## src/rtl/bram_arbiter_pkg.sv

```systemverilog
// Shared types and defaults for the two-requester BRAM arbiter.
// Requester ids, default geometry and the read-pending tag payload.
package bram_arbiter_pkg;

  localparam int unsigned DEF_ADDR_SZ = 8;
  localparam int unsigned DEF_DATA_SZ = 16;
  localparam int unsigned NUM_REQ     = 2;

  localparam logic REQ0 = 1'b0;
  localparam logic REQ1 = 1'b1;

  // Read result tag travelling alongside the BRAM read latency
  typedef struct packed {
    logic valid;
    logic id;
  } rd_tag_t;

  function automatic logic [NUM_REQ-1:0] id_onehot(input logic id);
    return (id == REQ1) ? NUM_REQ'(2'b10) : NUM_REQ'(2'b01);
  endfunction

endpackage

```

## src/rtl/bram_arbiter_arb2_grant.sv

```systemverilog
// Combinational two-way grant; BRAM_ARB_RR_EN selects round-robin with a
// preference register, otherwise requester 0 always wins contention.
module bram_arbiter_arb2_grant
  import bram_arbiter_pkg::*;
(
  input  logic       clk,
  input  logic       rst_n,
  input  logic [1:0] eligible,
  output logic       grant_valid_c,
  output logic       grant_id_c
);

`ifdef BRAM_ARB_RR_EN
  logic pref;

  always_comb begin
    grant_valid_c = |eligible;
    grant_id_c    = REQ0;
    if (eligible == 2'b11) begin
      grant_id_c = pref;
    end else if (eligible[1]) begin
      grant_id_c = REQ1;
    end
  end

  // Preference moves to the requester that did not just win
  always_ff @(posedge clk) begin
    if (!rst_n) begin
      pref <= REQ0;
    end else if (grant_valid_c) begin
      pref <= ~grant_id_c;
    end
  end
`else
  logic unused_clk_rst;
  assign unused_clk_rst = clk ^ rst_n;

  always_comb begin
    grant_valid_c = |eligible;
    grant_id_c    = eligible[0] ? REQ0 : REQ1;
  end
`endif

endmodule

```

## src/rtl/bram_arbiter.sv

```systemverilog
// Two-requester arbiter/sequencer for a shared 256x16 simple-dual-port BRAM.
// Define BRAM_ARB_RR_EN for round-robin arbitration (default: fixed priority, requester 0 first).
module bram_arbiter
  import bram_arbiter_pkg::*;
#(
  parameter int unsigned ADDR_SZ = DEF_ADDR_SZ,
  parameter int unsigned DATA_SZ = DEF_DATA_SZ
) (
  input  logic               i_clk,
  input  logic               i_rst_n,
  input  logic               i_req0,
  input  logic               i_req1,
  input  logic               i_wr0,
  input  logic               i_wr1,
  input  logic [ADDR_SZ-1:0] i_addr0,
  input  logic [ADDR_SZ-1:0] i_addr1,
  input  logic [DATA_SZ-1:0] i_wdata0,
  input  logic [DATA_SZ-1:0] i_wdata1,
  output logic               o_ack0,
  output logic               o_ack1,
  output logic               o_rvalid0,
  output logic               o_rvalid1,
  output logic [DATA_SZ-1:0] o_rdata,
  output logic               o_bram_wr_en,
  output logic [ADDR_SZ-1:0] o_bram_waddr,
  output logic [DATA_SZ-1:0] o_bram_wdata,
  output logic               o_bram_rd_en,
  output logic [ADDR_SZ-1:0] o_bram_raddr,
  input  logic [DATA_SZ-1:0] i_bram_rdata
);

  logic [1:0]         eligible_c;
  logic               grant_valid_c;
  logic               grant_id_c;
  logic [1:0]         grant_oh_c;
  logic               sel_wr_c;
  logic [ADDR_SZ-1:0] sel_addr_c;
  logic [DATA_SZ-1:0] sel_wdata_c;
  rd_tag_t            rd_pend;

  // A requester whose ack is visible this cycle is masked to block a double grant
  assign eligible_c = {i_req1 & ~o_ack1, i_req0 & ~o_ack0};

  bram_arbiter_arb2_grant u_grant (
    .clk           (i_clk),
    .rst_n         (i_rst_n),
    .eligible      (eligible_c),
    .grant_valid_c (grant_valid_c),
    .grant_id_c    (grant_id_c)
  );

  always_comb begin
    grant_oh_c  = grant_valid_c ? id_onehot(grant_id_c) : 2'b00;
    sel_wr_c    = (grant_id_c == REQ1) ? i_wr1    : i_wr0;
    sel_addr_c  = (grant_id_c == REQ1) ? i_addr1  : i_addr0;
    sel_wdata_c = (grant_id_c == REQ1) ? i_wdata1 : i_wdata0;
  end

  // Command launch; address/data registers hold their last value while idle
  always_ff @(posedge i_clk) begin
    if (!i_rst_n) begin
      o_ack0       <= 1'b0;
      o_ack1       <= 1'b0;
      o_bram_wr_en <= 1'b0;
      o_bram_rd_en <= 1'b0;
      o_bram_waddr <= '0;
      o_bram_wdata <= '0;
      o_bram_raddr <= '0;
    end else begin
      o_ack0       <= grant_oh_c[0];
      o_ack1       <= grant_oh_c[1];
      o_bram_wr_en <= grant_valid_c & sel_wr_c;
      o_bram_rd_en <= grant_valid_c & ~sel_wr_c;
      if (grant_valid_c && sel_wr_c) begin
        o_bram_waddr <= sel_addr_c;
        o_bram_wdata <= sel_wdata_c;
      end
      if (grant_valid_c && !sel_wr_c) begin
        o_bram_raddr <= sel_addr_c;
      end
    end
  end

  // Read tag follows the BRAM sample cycle so rvalid lines up with its output register
  always_ff @(posedge i_clk) begin
    if (!i_rst_n) begin
      rd_pend   <= '0;
      o_rvalid0 <= 1'b0;
      o_rvalid1 <= 1'b0;
    end else begin
      rd_pend.valid <= grant_valid_c & ~sel_wr_c;
      rd_pend.id    <= grant_id_c;
      o_rvalid0     <= rd_pend.valid && (rd_pend.id == REQ0);
      o_rvalid1     <= rd_pend.valid && (rd_pend.id == REQ1);
    end
  end

  assign o_rdata = i_bram_rdata;

endmodule

```

## config.mk

```make
export PLATFORM = ihp-sg13g2
export DESIGN_NAME = bram_arbiter
export DESIGN_NICKNAME = d
export VERILOG_FILES = /design/src/rtl/bram_arbiter_pkg.sv /design/src/rtl/bram_arbiter_arb2_grant.sv /design/src/rtl/bram_arbiter.sv
export SDC_FILE = /design/constraint.sdc
export NUM_CORES = 1
export LEC_CHECK = 0
export BUFFER_PORTS_ARGS = -buffer_cell sg13g2_buf_1
export CORE_MARGIN = 20
export CORE_UTILIZATION = 50
export DETAILED_ROUTE_END_ITERATION = 8
export PLACE_DENSITY = 0.95
export SLEW_MARGIN = 20
export SYNTH_ARGS = -nofsm -noshare
export SYNTH_HDL_FRONTEND = slang
export SYNTH_SLANG_ARGS = --single-unit
export TNS_END_PERCENT = 5
```

## constraint.sdc

```tcl
create_clock -name i_clk -period 2.6 [get_ports i_clk]
set_input_delay 0.13 -clock i_clk [delete_from_list [all_inputs] [get_ports i_clk]]
set_output_delay 0.13 -clock i_clk [all_outputs]
set_load 0.05 [all_outputs]
```

### Word-level counts from Yosys, hierarchy flattened

Index checks and enable logic that the tools add are counted.
W data, S select, Z words.

* reductions and logical operators: 7
* bitwise gates (word level): 8
* multiplexer cells: 5

Operators with widths (count)
* $mux W16: 1
* $mux W8: 1
* $and A1 B1 Y1: 4
* $logic_and A1 B1 Y1: 4
* $not A1 Y1: 4
* $mux W1: 2
* $mux W2: 1
* $reduce_and A2 Y1: 1
* $reduce_or A2 Y1: 1
* $logic_not A1 Y1: 1

* bits of input ports: 70
* register bits: 39

### Longest topological paths before layout

Gate-level depths: netlist of run 1.

* depth after elaboration: 5
* gate-level depth with buffers: 6
* gate-level depth less buffers: 3

### Cells and area by module

A second synthesis of run 1 with hierarchy kept.

* cells, all modules: 205
* area total of the unflattened synthesis: 3761.3 µm²

Modules (own cells, without submodules)
* bram_arbiter: times used 1, cells each 203, area an instance 3746.7 µm²
* bram_arbiter_arb2_grant: times used 1, cells each 2, area an instance 14.5 µm²

### Least setup slack after synthesis of run 1

Ideal clock, no wire load.

* kind: flip-flop to flip-flop
* from: register o_ack0
* to: register o_bram_wdata[0]
* arrival time: 909 ps
* clock period less this slack: 1047 ps
* required time: 2462 ps
* path buffers: 2
* cell stages (with the launch flop): 6
* path slack: 1553 ps
* setup time: 138 ps
* path through: dfrbpq_1 nand2b_1 mux2_1 buf_4 buf_16 a221oi_1

* word-level cells in the longest chain between the ends: 4
* elaborated cells on any way between the ends: 6

Ends and longest elaborated chain
* start, declared: line bram_arbiter.sv:19 `output logic o_ack0,`
* start signal, assigned: line bram_arbiter.sv:70 `o_ack0 <= grant_oh_c[0];`
* $not A1 Y1 (*): line bram_arbiter.sv:42 `assign eligible_c = {i_req1 & ~o_ack1, i_req0 & ~o_ack0};`
* $and A1 B1 Y1 (*): line bram_arbiter.sv:42
* $reduce_or A2 Y1 / $mux W1 (equally long branches): line bram_arbiter_arb2_grant.sv:39, bram_arbiter.sv:54
* $logic_and A1 B1 Y1: line bram_arbiter.sv:74 `if (grant_valid_c && sel_wr_c) begin`
* end signal, assigned: line bram_arbiter.sv:76 `o_bram_wdata <= sel_wdata_c;`
* end, declared: line bram_arbiter.sv:26 `output logic [DATA_SZ-1:0] o_bram_wdata,`

Every way passes the cells marked *; elsewhere a longest branch is shown, timed or not.
A chain may end at the register's enable or synchronous reset.

### Worst setup path after layout of run 1

* from: register o_ack0
* to: register o_bram_waddr[0]

* word-level cells in the longest chain between the ends: 4
* elaborated cells on any way between the ends: 6

Ends and longest elaborated chain
* $not A1 Y1 (*): line bram_arbiter.sv:42
* $and A1 B1 Y1 (*): line bram_arbiter.sv:42
* $reduce_or A2 Y1 / $mux W1 (equally long branches): line bram_arbiter_arb2_grant.sv:39, bram_arbiter.sv:54
* $logic_and A1 B1 Y1: line bram_arbiter.sv:74
* end signal, assigned: line bram_arbiter.sv:75 `o_bram_waddr <= sel_addr_c;`
* end, declared: line bram_arbiter.sv:25 `output logic [ADDR_SZ-1:0] o_bram_waddr,`

Marked as above.

==> results.txt, run 1 <==
----------------------------------------------------
[Synth]
  Share of the yosys chip area belonging to registers ... 0.5213
  Yosys warnings ... 1
  Per-instance average area after synthesis ... 16.51 µm²
  Unique masters post-synth ... 26
  Number of instances in the synthesized netlist ... 222
  Synth Register Bits ... 39
  Post-synthesis instance area ... 0.003665 mm²

[GRT]
  Total global-route track usage ... 0.07488
  Via count of the first global-routing pass ... 1968
  Pin count of the biggest net entering global routing ... 9
  Overall overflow remaining after global route ... 0
  Number of antenna violations at the first check in global routing ... 0
  Global-route wire length before repair ... 12830 µm

[Setup path]
  Worst Path Arrival ... 1.27 ns
  Kind of end point of the critical path ... flop
  Crit path top cell by count ... buf_1
  Max Fanout on Critical Path ... 8
  Worst Reg-to-Reg Cells ... 5
  Cell with the largest stage delay on the worst path ... nand3b_1
  Critical path launch point type ... flop
  Crit path buffers/inverters ... 2
  Critical path class ... reg -> reg
  Cell-by-cell listing of the critical path ... nand3b_1 > buf_1 > buf_1 > nor2b_1 > a221oi_1
  CP delay by family, top ... buffers and inverters
  Data required time of the critical path ... 2.67 ns
  Delay of the slowest critical-path stage ... 0.24 ns
  Instance count on the critical path ... 5

[Finish]
  Area growth from synthesis to final layout ... 24.80%
  Final cell utilization of the core ... 0.6744
  Number of antenna diodes ... 0
  Commonest non-fill, non-tap cells in the layout ... buf_1, dfrbpq_1, tiehi, inv_1
  Share of final-layout standard cells stronger than drive strength 1 ... 0.04310
  Number of nets in the final layout ... 419
  Most common library cell in the layout ignoring fill and taps ... buf_1
  # fillers ... 345

[Power]
  Share of total power in combinational logic ... 0.164
  Fraction of power consumed by the clock network ... 0.188
  P_leak ... 158.0 nW
  Switching share of power ... 0.2233
  Design internal power ... 0.001057 W
  Power dissipated by switching net loads ... 0.0003041 W
  Pwr Density ... 297.7 mW/mm²
  Share of total power in sequential cells ... 0.649
  Peak ir drop on the vdd network ... 0.002186 V

[Route]
  Via count ... 1875
  Pre-Repair DR Iteration Count ... 4
  Mean number of vias per cell ... 5.388
  Number of remaining DRC errors ... 0
  Post-detailed-route wirelength per cell ... 24.65 µm
  Antenna Nets Post-Route ... 0
  Drt total wl ... 8578 µm
  Drt initial violations ... 87

[Die]
  Placeable core area ... 0.006782 mm²
  Die area ... 0.01578 mm²
  Number of placement rows ... 21
  Starting density of the core ... 0.5404
  Num tapcells ... 0
  Die outline width ... 125.6 µm
  Die height ... 125.6 µm
  Boundary pin count ... 124

[CTS]
  CTS buffer count ... 9
  Clock latency at the later pin of the worst-skew pair ... 0.22 ns
  Clock buffer depth ... 2
  # clock sinks ... 39
  TritonCTS clock tree ... done
  Clk slew on worst S/H paths ... 0.04 ns
  Master cell of the clock root buffer ... buf_4
  Post-cts hold buffer count ... 0
  H-tree Lvls ... 3
  Buffer count from post-CTS setup fixing ... 0
  Cts repair resizes ... 0

[Placed design]
  Final estimated routing congestion in global placement ... 0.5607
  Count of input and output buffers ... 91
  Estimated wirelength of the detail-placed design ... 7284 µm
  Post-place setup slack ... 1.421 ns

[STA]
  Setup_tns ... 0 ns
  Final worst-path cycle share ... 0.4597
  Pins over their fanout limit ... 0
  Clock skew after layout ... 0.004231 ns
  RSZ-0062 raised after global routing ... false
  Hold violation total from the final report ... 0
  Max Freq ... 836.7 MHz
  Relative slew margins ... 0.8919
  Final-report max-slew violation count ... 0
  Total of endpoints with negative setup slack in the final report ... 0
  Post-route setup slack ... 1.405 ns
  Tightest Pin Transition ... 0.2710 ns
  Period minus WS final ... 1.195 ns

[Job]
  Count of maximum capacitance violations ... 0

[Hold path]
  Hold Path Stages ... 3
  Class of the tightest hold or removal check ... in -> reg

[Outcome]
  Status ... complete, no violations

----------------------------------------------------
-- final cells by class --
cell class / count / area (µm²) / area share
clock buffers: 9 / 130.6 / 0.02856
inverters: 36 / 197.8 / 0.04324
repair buffers: 109 / 791.1 / 0.1729
multi-input cells: 115 / 1256 / 0.2745
tie cells: 39 / 283.0 / 0.06188
clock inverters: 1 / 5.443 / 0.001190
flip-flops and latches: 39 / 1911 / 0.4177
-- state kept, by name, summed over array words and instances (netlist names) --
name and flops:
o_rvalid1 1, o_bram_raddr 8, rd_pend 1, o_bram_wdata 16, o_bram_wr_en 1, o_bram_waddr 8
o_ack0 1, o_bram_rd_en 1, o_rvalid0 1, o_ack1 1
-- routing by layer --
metal / global-route usage / wire length [µm] / part of all wire
Metal2: 0.1857 / 4406 / 0.51
Metal3: 0.1205 / 3939 / 0.46
Metal4: 0.001493 / 232 / 0.027
Metal5: 0 / 0 / 0
-- cell families after synthesis --
kind of cell    after synthesis  synth area share
compound gates               73            0.2282
buf+inv                      67            0.1342
simple gates                 41            0.1094
flops                        39            0.5213
mux                           1          0.004950
other cells                   1          0.001980
-- power by group through the flow --
stage	registers, W	logic (W)	clock network, W
after global routing	0.000886	0.000240	0.000286
after floorplan	0.000967	0.000110	0
after detailed placement	0.000893	0.000222	0
after CTS	0.000883	0.000222	0.000262
final	0.000883	0.000223	0.000255
after global placement	0.000891	0.000216	0
-- synthesized netlist by cell type, drive strengths merged --
cell type / number / area [µm²]
buf: 31 / 293.9
mux2: 1 / 18.14
tiehi: 1 / 7.258
nand3b: 2 / 25.40
inv: 36 / 197.8
and3: 1 / 12.70
nor2b: 18 / 166.9
nor2: 4 / 32.66
nor3: 3 / 41.73
a21oi: 9 / 81.65
a221oi: 32 / 464.5
nand2b: 2 / 23.59
dfrbpq: 39 / 1911
o21ai: 32 / 290.3
or2: 8 / 72.58
nand2: 1 / 7.258
and2: 1 / 9.072
nand3: 1 / 9.072
-- through the flow --
stage	instances	total power, W	hold WS [ns]	area, µm²
2_1_floorplan	260	0.001076	0.2336	3941
3_3_place_gp	338	0.001107	0.2398	4438
3_5_place_dp	338	0.001114	0.2510	4438
4_1_cts	348	0.001368	0.06776	4574
5_1_grt	348	0.001412	0.05869	4574
6_report	348	0.001362	0.07447	4574
-- worst min-delay path: cells and delay by family --
kind	cells	cell delay [ns]
AOI/OAI and AO/OA	1	0.06
buffers and inverters	2	0.08
-- path summary, 6_finish.rpt --
kind / slack (ns) / end / from
worst min register to register: 0.26 / o_rvalid0 / rd_pend[0]
worst max-delay path: 1.40 / o_bram_waddr[0] / o_ack0
worst min-delay path: 0.07 / o_bram_wdata[13] / i_wdata1[13]
worst max register to register: 1.40 / o_bram_waddr[0] / o_ack0
Note: power is estimated with default switching activity, not from simulation.
==> inputs of run 2 (changes only) <==
CORE_UTILIZATION = 46   (was 50)
PLACE_DENSITY = 0.91   (was 0.95)
clock period = 1.2 ns   (was 2.6 ns; I/O delays follow)
==> run 2 against run 1 <==
Against the previous run: cell count up 2.6%; register-to-register slack worse by 1.3 ns; final area grew 2.8%; total power rose by 120%; global-route usage is 0.11 points higher; sequential power increased by 120%; worst setup slack got worse by 1.3 ns; highest routed layer unchanged.
==> results.txt, run 2 (synthesis gave the netlist of run 1 again) <==
----------------------------------------------------
[Route]
  Number of remaining DRC errors ... 0
  Metal4 WL post-DR ... 375 µm
  Pre-Repair DR Iteration Count ... 4
  Mean number of vias per cell ... 5.462
  Length of routed Metal3 wiring ... 4166 µm
  Drt initial violations ... 94
  Via count ... 1950
  Drt total wl ... 9074 µm
  Wire length on Metal2 ... 4531 µm
  Post-detailed-route wirelength per cell ... 25.42 µm
  Antenna Nets Post-Route ... 0

[Setup path]
  Worst Path Arrival ... 1.18 ns
  Reg2reg end ... o_bram_wdata[8]
  Delay of the slowest critical-path stage ... 0.25 ns
  Kind of end point of the critical path ... flop
  CP delay by family, top ... multiplexers
  Internal reg-to-reg setup slack ... 0.09 ns
  Instance count on the critical path ... 4
  Crit path buffers/inverters ... 1
  Cell-by-cell listing of the critical path ... nand3b_1 > mux2_1 > buf_2 > a221oi_1
  Capture point of the critical path ... o_bram_wdata[8]
  Data required time of the critical path ... 1.28 ns
  Cell with the largest stage delay on the worst path ... mux2_1
  Critical path launch point type ... flop
  Max Fanout on Critical Path ... 8
  Critical path class ... reg -> reg
  RR Startpoint ... o_ack1
  Critical path startpoint ... o_ack1
  Worst Reg-to-Reg Cells ... 4

[STA]
  Period minus WS final ... 1.107 ns
  Pins over their fanout limit ... 0
  RSZ-0062 raised after global routing ... false
  Hold violation total from the final report ... 0
  Max Freq ... 903.5 MHz
  Post-route setup slack ... 0.09323 ns
  Clock skew after layout ... 0.002981 ns
  Worst Hold Margin ... 0.01225 ns
  Final-report max-slew violation count ... 0
  Setup_tns ... 0 ns
  Tightest Pin Transition ... 0.3105 ns
  Relative slew margins ... 0.8762
  Total of endpoints with negative setup slack in the final report ... 0
  Final worst-path cycle share ... 0.9223

[Placed design]
  Count of input and output buffers ... 91
  Post-detailed-placement cell area ... 0.004460 mm²
  Estimated wirelength of the detail-placed design ... 7487 µm
  Final estimated routing congestion in global placement ... 0.5436
  Post-place setup slack ... 0.08880 ns

[GRT]
  Global-route wire length before repair ... 13650 µm
  Via count of the first global-routing pass ... 2022
  Total global-route track usage ... 0.07598
  Number of antenna violations at the first check in global routing ... 0
  Overall overflow remaining after global route ... 0
  Pin count of the biggest net entering global routing ... 9

[Finish]
  Final Cell Area ... 0.004701 mm²
  Top register by number of flip-flops ... o_bram_wdata
  Footprint of the multi-input gates ... 0.001256 mm²
  Storage element area ... 0.001911 mm²
  Number of flip-flops under the largest register name ... 16
  Share of final-layout standard cells stronger than drive strength 1 ... 0.05882
  # fillers ... 396
  Number of nets in the final layout ... 428
  Leading registers by flop count ... o_bram_wdata: 16 flops, o_bram_raddr: 8 flops, o_bram_waddr: 8 flops
  Number of antenna diodes ... 0
  Most common library cell in the layout ignoring fill and taps ... buf_1
  Area growth from synthesis to final layout ... 28.27%
  Commonest non-fill, non-tap cells in the layout ... buf_1, dfrbpq_1, tiehi, inv_1

[CTS]
  # clock sinks ... 39
  Clk slew on worst S/H paths ... 0.04 ns
  H-tree Lvls ... 3
  Clock latency at the later pin of the worst-skew pair ... 0.22 ns
  TritonCTS clock tree ... done
  Clock buffer depth ... 2
  Master cell of the clock root buffer ... buf_4
  CTS buffer count ... 9

[Die]
  Num tapcells ... 0
  Die height ... 129.3 µm
  Number of placement rows ... 22
  Die area ... 0.01671 mm²
  Die outline width ... 129.3 µm
  Boundary pin count ... 124
  Placeable core area ... 0.007385 mm²
  Starting density of the core ... 0.4963

[Hold path]
  Class of the tightest hold or removal check ... in -> reg

[Power]
  P_leak ... 188.2 nW
  Peak ir drop on the vdd network ... 0.009047 V
  Pwr Density ... 632.0 mW/mm²

[Outcome]
  Status ... complete, no violations

[Job]
  Count of maximum capacitance violations ... 0

----------------------------------------------------
[run 2: changes by cell type in the layout (fill, tap and decap cells not counted)]
| cell | change |
|---|---|
| buf_1 | -2 |
| buf_2 | +5 |
| dlygate4sd3_1 | +5 |
| buf_4 | +1 |
[run 2: report_power, final]
part | switching [W] | internal [W] | total (W)
registers | 0.0000342 | 0.00188 | 0.00192
logic | 0.000355 | 0.000147 | 0.000502
clock network | 0.000276 | 0.000277 | 0.000553
total | 0.000666 | 0.00231 | 0.00297
[run 2: area by class of cell]
cell class              instances  area share
multi-input cells             115      0.2671
tie cells                      39     0.06021
flip-flops and latches         39      0.4064
clock buffers                   9     0.02779
repair buffers                118      0.1953
clock inverters                 1    0.001158
inverters                      36     0.04207
[run 2: how the worst min path moves through the flow]
stage	slack [ns]	cells past startpoint	end	startpoint
after detailed placement	0.12	0	o_rdata[7]	i_bram_rdata[7]
after CTS	0.002	3	o_bram_wdata[3]	i_wdata1[3]
after global routing	0.006	3	o_bram_wdata[1]	i_wdata1[1]
after global placement	0.12	0	o_rdata[7]	i_bram_rdata[7]
after floorplan	0.17	2	o_bram_wdata[2]	i_wdata1[2]
final	0.01	3	o_bram_wdata[15]	i_wdata1[15]
[run 2: stage by stage]
stage	total power, W	instances	util
global route	0.003077	357	0.6366
finish	0.002971	357	0.6366
detailed placement	0.002423	340	0.6039
floorplan	0.002332	260	-
CTS	0.002985	354	0.6312
global placement	0.002407	340	0.6039
[run 2: routing by layer]
| layer | part of all wire | up-vias | GRT usage |
|---|---|---|---|
| Metal5 | 0 | - | 0 |
| Metal4 | 0.041 | 0 | 0.002567 |
| Metal3 | 0.46 | 70 | 0.1198 |
| Metal2 | 0.50 | 860 | 0.1900 |
| Metal1 | - | 1020 | - |
[run 2: worst min-delay path, stage by stage]
cell and delay (ns):
buf_1 0.05, inv_1 0.03, a221oi_1 0.06
[run 2: what timing repair did]
item	CTS	global route
hold buffers	4	1
endpoints found under the setup margin	0	1
gates resized for setup	0	1
setup buffers	0	2
endpoints found under the hold margin	4	1
